==> config.mk <==
export PLATFORM = ihp-sg13g2
export DESIGN_NAME = aes_spi_rx
export DESIGN_NICKNAME = d
export VERILOG_FILES = /design/src/rtl/aes_pkg.sv /design/src/rtl/spi_sync_edge.sv /design/src/rtl/aes_spi_rx.sv
export SDC_FILE = /design/constraint.sdc
export NUM_CORES = 1
export LEC_CHECK = 0
export BUFFER_PORTS_ARGS = -buffer_cell sg13g2_buf_1
export CORE_MARGIN = 20
export CORE_UTILIZATION = 50
export DETAILED_ROUTE_END_ITERATION = 12
export GPL_TIMING_DRIVEN = 1
export MAX_ROUTING_LAYER = Metal4
export PLACE_DENSITY = 0.79
export SLEW_MARGIN = 10
export SYNTH_ARGS = -nofsm -noshare
export SYNTH_HDL_FRONTEND = slang
export SYNTH_SLANG_ARGS = --single-unit
==> constraint.sdc <==
create_clock -name clk -period 9.32 [get_ports clk]
set_input_delay 1.398 -clock clk [delete_from_list [all_inputs] [get_ports clk]]
set_output_delay 1.398 -clock clk [all_outputs]
set_load 0.05 [all_outputs]
==> src/rtl/aes_pkg.sv <==
// Shared command codes and receiver FSM state type for the AES SPI front end.
// No logic of its own: constants, the state enum and a width helper.
package aes_pkg;

    localparam logic [7:0] CMD_KEY  = 8'h4B;
    localparam logic [7:0] CMD_DATA = 8'h44;

    typedef enum logic [2:0] {
        ST_IDLE,
        ST_CMD,
        ST_KEY,
        ST_DATA,
        ST_DISCARD
    } state_t;

    function automatic int max_int(input int a, input int b);
        return (a > b) ? a : b;
    endfunction

endpackage

==> src/rtl/spi_sync_edge.sv <==
// 2-flop synchronizer for one edge-detected input plus a bus of level-only inputs.
// Sync latency 2 clk, rise pulse 1 clk wide in the cycle after sync; no backpressure.
module spi_sync_edge #(
    parameter int               LVL_W   = 2,
    parameter logic [LVL_W-1:0] LVL_RST = '0
) (
    input  logic             clk,
    input  logic             rst,
    input  logic             i_edge_async,
    input  logic [LVL_W-1:0] i_lvl_async,
    output logic             o_rise,
    output logic [LVL_W-1:0] o_lvl_sync
);

    logic             r_edge_meta;
    logic             r_edge_sync;
    logic             r_edge_prev;
    logic [LVL_W-1:0] r_lvl_meta;
    logic [LVL_W-1:0] r_lvl_sync;

    always_ff @(posedge clk or posedge rst) begin
        if (rst) begin
            r_edge_meta <= 1'b0;
            r_edge_sync <= 1'b0;
            r_edge_prev <= 1'b0;
            r_lvl_meta  <= LVL_RST;
            r_lvl_sync  <= LVL_RST;
        end else begin
            r_edge_meta <= i_edge_async;
            r_edge_sync <= r_edge_meta;
            r_edge_prev <= r_edge_sync;
            r_lvl_meta  <= i_lvl_async;
            r_lvl_sync  <= r_lvl_meta;
        end
    end

    assign o_rise     = r_edge_sync & ~r_edge_prev;
    assign o_lvl_sync = r_lvl_sync;

endmodule

==> src/rtl/aes_spi_rx.sv <==
// SPI mode-0 slave receiving key/data frames for an AES core; blk_valid 1 clk after final bit pulse.
// blk_out is a single-entry valid/ready slot: a block finishing while the slot is full is dropped with overrun.
module aes_spi_rx #(
    parameter int NK     = 4,
    parameter int DATA_W = 128
) (
    input  logic              clk,
    input  logic              rst,
    input  logic              sclk,
    input  logic              cs_n,
    input  logic              mosi,
    output logic [NK*32-1:0]  key_out,
    output logic              key_valid,
    output logic [DATA_W-1:0] blk_out,
    output logic              blk_valid,
    input  logic              blk_ready,
    output logic              overrun,
    output logic              cmd_err,
    output logic              busy
);
    import aes_pkg::*;

    localparam int KEY_W = NK * 32;
    localparam int PAY_W = max_int(KEY_W, DATA_W);
    localparam int STG_W = max_int(PAY_W, 8);
    localparam int CNT_W = $clog2(PAY_W) + 1;

    localparam logic [CNT_W-1:0] CMD_LAST  = CNT_W'(7);
    localparam logic [CNT_W-1:0] KEY_LAST  = CNT_W'(KEY_W - 1);
    localparam logic [CNT_W-1:0] DATA_LAST = CNT_W'(DATA_W - 1);

    logic             w_rise;
    logic [1:0]       w_lvl_sync;
    logic             w_cs_n;
    logic             w_mosi;

    state_t           r_state;
    state_t           w_state_nxt;
    logic [CNT_W-1:0] r_cnt;
    logic [STG_W-1:0] r_stage;
    logic [STG_W-1:0] w_stage_nxt;
    logic [1:0]       r_flush;
    logic             r_armed;

    logic [KEY_W-1:0]  r_key_out;
    logic              r_key_valid;
    logic [DATA_W-1:0] r_blk_out;
    logic              r_blk_valid;

    logic w_shift;
    logic w_cnt_clr;
    logic w_stage_clr;
    logic w_key_ld;
    logic w_blk_ld;
    logic w_overrun;
    logic w_cmd_err;

    spi_sync_edge #(
        .LVL_W   (2),
        .LVL_RST (2'b01)
    ) u_sync (
        .clk          (clk),
        .rst          (rst),
        .i_edge_async (sclk),
        .i_lvl_async  ({mosi, cs_n}),
        .o_rise       (w_rise),
        .o_lvl_sync   (w_lvl_sync)
    );

    assign w_cs_n      = w_lvl_sync[0];
    assign w_mosi      = w_lvl_sync[1];
    assign w_stage_nxt = {r_stage[STG_W-2:0], w_mosi};

    always_ff @(posedge clk or posedge rst) begin
        if (rst) r_state <= ST_IDLE;
        else     r_state <= w_state_nxt;
    end

    always_comb begin
        w_state_nxt = r_state;
        w_shift     = 1'b0;
        w_cnt_clr   = 1'b0;
        w_stage_clr = 1'b0;
        w_key_ld    = 1'b0;
        w_blk_ld    = 1'b0;
        w_overrun   = 1'b0;
        w_cmd_err   = 1'b0;
        // cs_n release wins over any coincident sclk edge
        if (r_state != ST_IDLE && w_cs_n) begin
            w_state_nxt = ST_IDLE;
            w_cnt_clr   = 1'b1;
            w_stage_clr = 1'b1;
        end else begin
            case (r_state)
                ST_IDLE: begin
                    if (!w_cs_n && r_armed) begin
                        w_state_nxt = ST_CMD;
                        w_cnt_clr   = 1'b1;
                    end
                end
                ST_CMD: begin
                    if (w_rise) begin
                        w_shift = 1'b1;
                        if (r_cnt == CMD_LAST) begin
                            w_cnt_clr = 1'b1;
                            if (w_stage_nxt[7:0] == CMD_KEY) begin
                                w_state_nxt = ST_KEY;
                            end else if (w_stage_nxt[7:0] == CMD_DATA) begin
                                w_state_nxt = ST_DATA;
                            end else begin
                                w_state_nxt = ST_DISCARD;
                                w_cmd_err   = 1'b1;
                            end
                        end
                    end
                end
                ST_KEY: begin
                    if (w_rise) begin
                        w_shift = 1'b1;
                        if (r_cnt == KEY_LAST) begin
                            w_key_ld    = 1'b1;
                            w_cnt_clr   = 1'b1;
                            w_state_nxt = ST_DISCARD;
                        end
                    end
                end
                ST_DATA: begin
                    if (w_rise) begin
                        w_shift = 1'b1;
                        if (r_cnt == DATA_LAST) begin
                            w_blk_ld    = !r_blk_valid || blk_ready;
                            w_overrun   = r_blk_valid && !blk_ready;
                            w_cnt_clr   = 1'b1;
                            w_state_nxt = ST_DISCARD;
                        end
                    end
                end
                ST_DISCARD: w_state_nxt = ST_DISCARD;
                default:    w_state_nxt = ST_IDLE;
            endcase
        end
    end

    // The cs_n synchronizer resets to idle-high, so a pin held low through reset would
    // look like a fresh select; only arm once the chain has flushed and shows cs_n high.
    always_ff @(posedge clk or posedge rst) begin
        if (rst) begin
            r_flush <= 2'b00;
            r_armed <= 1'b0;
        end else begin
            r_flush <= {r_flush[0], 1'b1};
            if (r_flush[1] && w_cs_n) r_armed <= 1'b1;
        end
    end

    always_ff @(posedge clk or posedge rst) begin
        if (rst) begin
            r_cnt   <= '0;
            r_stage <= '0;
        end else begin
            if (w_cnt_clr)    r_cnt <= '0;
            else if (w_shift) r_cnt <= r_cnt + 1'b1;
            if (w_stage_clr)  r_stage <= '0;
            else if (w_shift) r_stage <= w_stage_nxt;
        end
    end

    always_ff @(posedge clk or posedge rst) begin
        if (rst) begin
            r_key_out   <= '0;
            r_key_valid <= 1'b0;
            r_blk_out   <= '0;
            r_blk_valid <= 1'b0;
        end else begin
            if (w_key_ld) begin
                r_key_out   <= w_stage_nxt[KEY_W-1:0];
                r_key_valid <= 1'b1;
            end
            if (w_blk_ld) begin
                r_blk_out   <= w_stage_nxt[DATA_W-1:0];
                r_blk_valid <= 1'b1;
            end else if (blk_ready) begin
                r_blk_valid <= 1'b0;
            end
        end
    end

    assign key_out   = r_key_out;
    assign key_valid = r_key_valid;
    assign blk_out   = r_blk_out;
    assign blk_valid = r_blk_valid;
    assign overrun   = w_overrun;
    assign cmd_err   = w_cmd_err;
    assign busy      = (r_state != ST_IDLE);

endmodule
==> impl_table.tex <==
\begin{tabular}{lr}
\hline
Metric & Value \\
\hline
\multicolumn{2}{l}{\textbf{Run status}} \\
\quad Status & finished clean \\
\multicolumn{2}{l}{\textbf{Run}} \\
\quad Reported max-cap violation count & 0 \\
\multicolumn{2}{l}{\textbf{Setup path}} \\
\quad Delay of the slowest cell on the worst path & 0.25 ns \\
\quad Crit path kind & primary input to primary output \\
\quad Startpoint kind of the worst setup timing path & primary input \\
\quad Endpoint class of the critical path & primary output \\
\quad Data required time of the critical path & 7.92 ns \\
\quad Worst path cell trace & buf\_1 > nand2b\_1 > nor3\_1 > buf\_1 \\
\quad Internal reg-to-reg setup slack & 6.51 ns \\
\quad Critical-path top delay cell & sg13g2\_buf\_1 \\
\quad Most frequent CP cell & sg13g2\_buf\_1 \\
\quad Worst EP arrival & 2.02 ns \\
\quad Crit Path Max Fanout & 3 \\
\multicolumn{2}{l}{\textbf{Die}} \\
\quad Core area & 59200 um2 \\
\quad Die height & 285 um \\
\quad Horizontal extent of the die & 285 um \\
\quad Die footprint & 81500 um2 \\
\quad Initial Utilization & 50.8\% \\
\quad Number of placed I/O pins & 267 \\
\quad Row count & 64 \\
\quad Well-Tap Cells & 0 \\
\multicolumn{2}{l}{\textbf{Place}} \\
\quad Count of port buffers added during placement & 266 \\
\quad Placed cell count & 1572 \\
\quad Global placer's final weighted congestion & 0.652 \\
\quad Half-perimeter wire length after detailed placement & 40000 um \\
\multicolumn{2}{l}{\textbf{Synthesis}} \\
\quad Mapped Nets & 1226 \\
\quad Cell count after synthesis & 1220 \\
\quad Proportion of synthesized area in mux cells & 15.5\% \\
\quad Compound-gate portion of the synthesized area & 4.47\% \\
\quad Cell area after synthesis & 30100 um2 \\
\quad Xor-xnor portion of the synthesized cell area & 0.241\% \\
\quad Synth Warn \# & 1 \\
\quad Post-synthesis sequential area ratio & 66.1\% \\
\quad Combinational family with the most area after synthesis & multiplexers \\
\quad Simple-gate share of the synthesized area & 8.18\% \\
\quad Mean cell area of the mapped netlist & 24.7 um2 \\
\quad Number of distinct standard cells referenced by the synthesized netlist & 31 \\
\quad Synthesis-stage register bit count & 406 \\
\multicolumn{2}{l}{\textbf{Clocking}} \\
\quad Clock tree root driver cell & sg13g2\_buf\_8 \\
\quad Maximum count of clock buffers along a single path & 3 \\
\quad TritonCTS clock tree & built \\
\quad Clock insertion delay at the later pin of the skew report & 0.33 ns \\
\quad Resized Gates After CTS & 0 \\
\quad H-tree level count & 3 \\
\quad CTS hold repair buffers & 0 \\
\quad Number of setup buffers added after CTS & 0 \\
\quad CTS buffer count & 60 \\
\quad CTS sink cnt & 406 \\
\quad Clock edge transition at the registers on the reported setup and hold paths & 0.03 ns \\
\multicolumn{2}{l}{\textbf{Final layout}} \\
\quad Fraction of final layout cells with drive strength greater than 1 & 4.09\% \\
\quad Most common cell after layout, fill and taps aside & sg13g2\_buf\_1 \\
\quad Syn-to-layout area delta & 14.2\% \\
\quad Number of filler cells placed in the layout & 2833 \\
\quad Post-route core utilization & 58.1\% \\
\quad Commonest non-fill, non-tap cells in the layout & 436 x sg13g2\_buf\_1, 406 x sg13g2\_dfrbpq\_1, 261 x sg13g2\_nand2\_1 \\
\quad Diode count & 0 \\
\quad Count of placed standard cells in the final layout, fillers left out & 1638 \\
\quad Final net count & 1640 \\
\multicolumn{2}{l}{\textbf{Drt}} \\
\quad Length of routed Metal3 wiring & 22600 um \\
\quad Total number of vias & 10.3k \\
\quad Top layer in use & Metal4 \\
\quad Wire length reported by the detailed router & 52100 um \\
\quad Number of design-rule violations left by the first detailed-router iteration & 524 \\
\quad First-pass iteration count of the detailed router & 5 \\
\quad Avg Vias per Cell & 6.31 \\
\quad Number of nets still failing antenna checks after routing & 0 \\
\quad DRT Metal2 WL & 28800 um \\
\quad Metal4 Routed Length & 718 um \\
\quad Average wire length per cell after detail routing & 31.8 um \\
\quad Post-detailed-route DRC marker count & 0 \\
\multicolumn{2}{l}{\textbf{Timing}} \\
\quad Ratio of final minimum period to clock period & 36.7\% \\
\quad Worst Tran Pin Value & 0.428 ns \\
\quad Final Hold Violating Endpoints & 0 \\
\quad Slew Limit Headroom & 82.9\% \\
\quad FMAX & 0.292 GHz \\
\quad Setup TNS Final & 0 ns \\
\quad Number of failing setup endpoints in the final timing report & 0 \\
\quad Pins over their fanout limit & 0 \\
\quad Time the final worst path needs with I/O delays and setup & 3.42 ns \\
\quad Final-report max-slew violation count & 0 \\
\quad Maximum clock skew at final layout & 0.0149 ns \\
\quad RSZ-0062 raised after global routing & false \\
\multicolumn{2}{l}{\textbf{Global routing}} \\
\quad First-pass GRT wire length & 80500 um \\
\quad Antenna violations before repair & 0 \\
\quad GRT Resource Usage Total & 11.4\% \\
\quad Pin count of the biggest net entering global routing & 9 \\
\quad Leftover overflow at the end of global routing & 0 \\
\quad Via count of the first global-routing pass & 11.1k \\
\multicolumn{2}{l}{\textbf{Pwr}} \\
\quad Leakage power total & 1800 nW \\
\quad Overall power & 3.84 mW \\
\quad Peak supply drop & 0.00181 V \\
\quad Power density of the placed cells & 112 nW/um2 \\
\multicolumn{2}{l}{\textbf{Hold path}} \\
\quad Hold crit path type & flop to flop \\
\hline
\end{tabular}
==> metal layers <==
layer,global-route usage [%],up-vias
Metal1,-,5325
Metal2,21.0,4865
Metal3,12.7,142
Metal4,0,0
Metal5,-,-
==> power by group <==
part,internal (mW),switching (mW)
Clock,0.938,0.481
Sequential,2.36,0.00224
Combinational,0.0121,0.0489
Total,3.31,0.532
==> metrics by stage <==
stage	setup WS, ns	hold WS (ns)	area [um2]
global placement	5.95	0.185	31600
detailed placement	5.88	0.184	31600
finish	5.90	0.189	34400
CTS	5.88	0.189	34400
global route	5.85	0.192	34400
floorplan	0.886	0.184	30100
==> layout make-up <==
type / instances / area (um2) / share of cell area, %
inverter: 6 / 32.7 / 0.0949
clock buffer: 65 / 2750 / 8.00
sequential: 406 / 19900 / 57.8
multi-input combinational: 723 / 8540 / 24.8
timing repair buffer: 436 / 3160 / 9.20
clock inverter: 1 / 7.26 / 0.0211
tie: 1 / 7.26 / 0.0211
==> synth_stat cells <==
| master | count | area [um2] |
|---|---|---|
| sg13g2_or3_1 | 2 | 25.4 |
| sg13g2_inv_1 | 6 | 32.7 |
| sg13g2_or2_1 | 3 | 27.2 |
| sg13g2_tiehi | 1 | 7.26 |
| sg13g2_nand2b_1 | 4 | 36.3 |
| sg13g2_a21oi_1 | 128 | 1160 |
| sg13g2_buf_16 | 25 | 1130 |
| sg13g2_buf_4 | 3 | 43.5 |
| sg13g2_nor3_1 | 4 | 36.3 |
| sg13g2_nand2_1 | 261 | 1890 |
| sg13g2_and2_1 | 9 | 81.6 |
| sg13g2_and4_1 | 1 | 14.5 |
| sg13g2_dfrbpq_1 | 406 | 19900 |
| sg13g2_buf_8 | 3 | 70.8 |
| sg13g2_a21o_1 | 3 | 38.1 |
| sg13g2_nor4_1 | 6 | 65.3 |
| sg13g2_nor2b_1 | 5 | 45.4 |
| sg13g2_nand4_1 | 5 | 54.4 |
| sg13g2_mux2_1 | 257 | 4660 |
| sg13g2_buf_2 | 2 | 18.1 |
| sg13g2_nor2_1 | 5 | 36.3 |
| sg13g2_xnor2_1 | 1 | 14.5 |
| sg13g2_nand3b_1 | 2 | 25.4 |
| sg13g2_buf_1 | 51 | 370 |
| sg13g2_nor4_2 | 1 | 21.8 |
| sg13g2_xor2_1 | 4 | 58.1 |
| sg13g2_a221oi_1 | 5 | 72.6 |
| sg13g2_a22oi_1 | 1 | 10.8 |
| sg13g2_or4_1 | 3 | 43.5 |
| sg13g2_nand3_1 | 6 | 54.4 |
| sg13g2_o21ai_1 | 7 | 63.5 |
==> sequential cells by signal (all words and copies together) (netlist names), 2 cells and up <==
signal             flops
r_cnt                  8
key_out              128
r_flush                2
r_stage              127
blk_out              128
r_state                3
u_sync.o_lvl_sync      2
u_sync.r_lvl_meta      2
==> cell families (layout without fill, tap and decap cells) <==
family	count (synthesis)	in the layout
simple gates	317	317
buf+inv	90	508
other cells	1	1
xor+xnor	5	5
compound gates	144	144
mux	257	257
flops	406	406
==> path summary, 6_finish.rpt <==
path | startpoint | to | cells after the start
max | blk_ready | overrun | 4
min | u_sync.r_lvl_meta[0] | u_sync.o_lvl_sync[0] | 0
max reg2reg | r_cnt[1] | key_out[68] | 9
min reg2reg | u_sync.r_lvl_meta[0] | u_sync.o_lvl_sync[0] | 0
max in group asynchronous | rst | r_stage[125] | 9
min in group asynchronous | rst | key_out[109] | 2
==> worst max-delay path: cells and delay by family <==
family                 cells  cell delay (ns)
AND/OR/NAND/NOR            2             0.32
buffers and inverters      2             0.30
No activity file was read; power rests on OpenSTA's default activity.
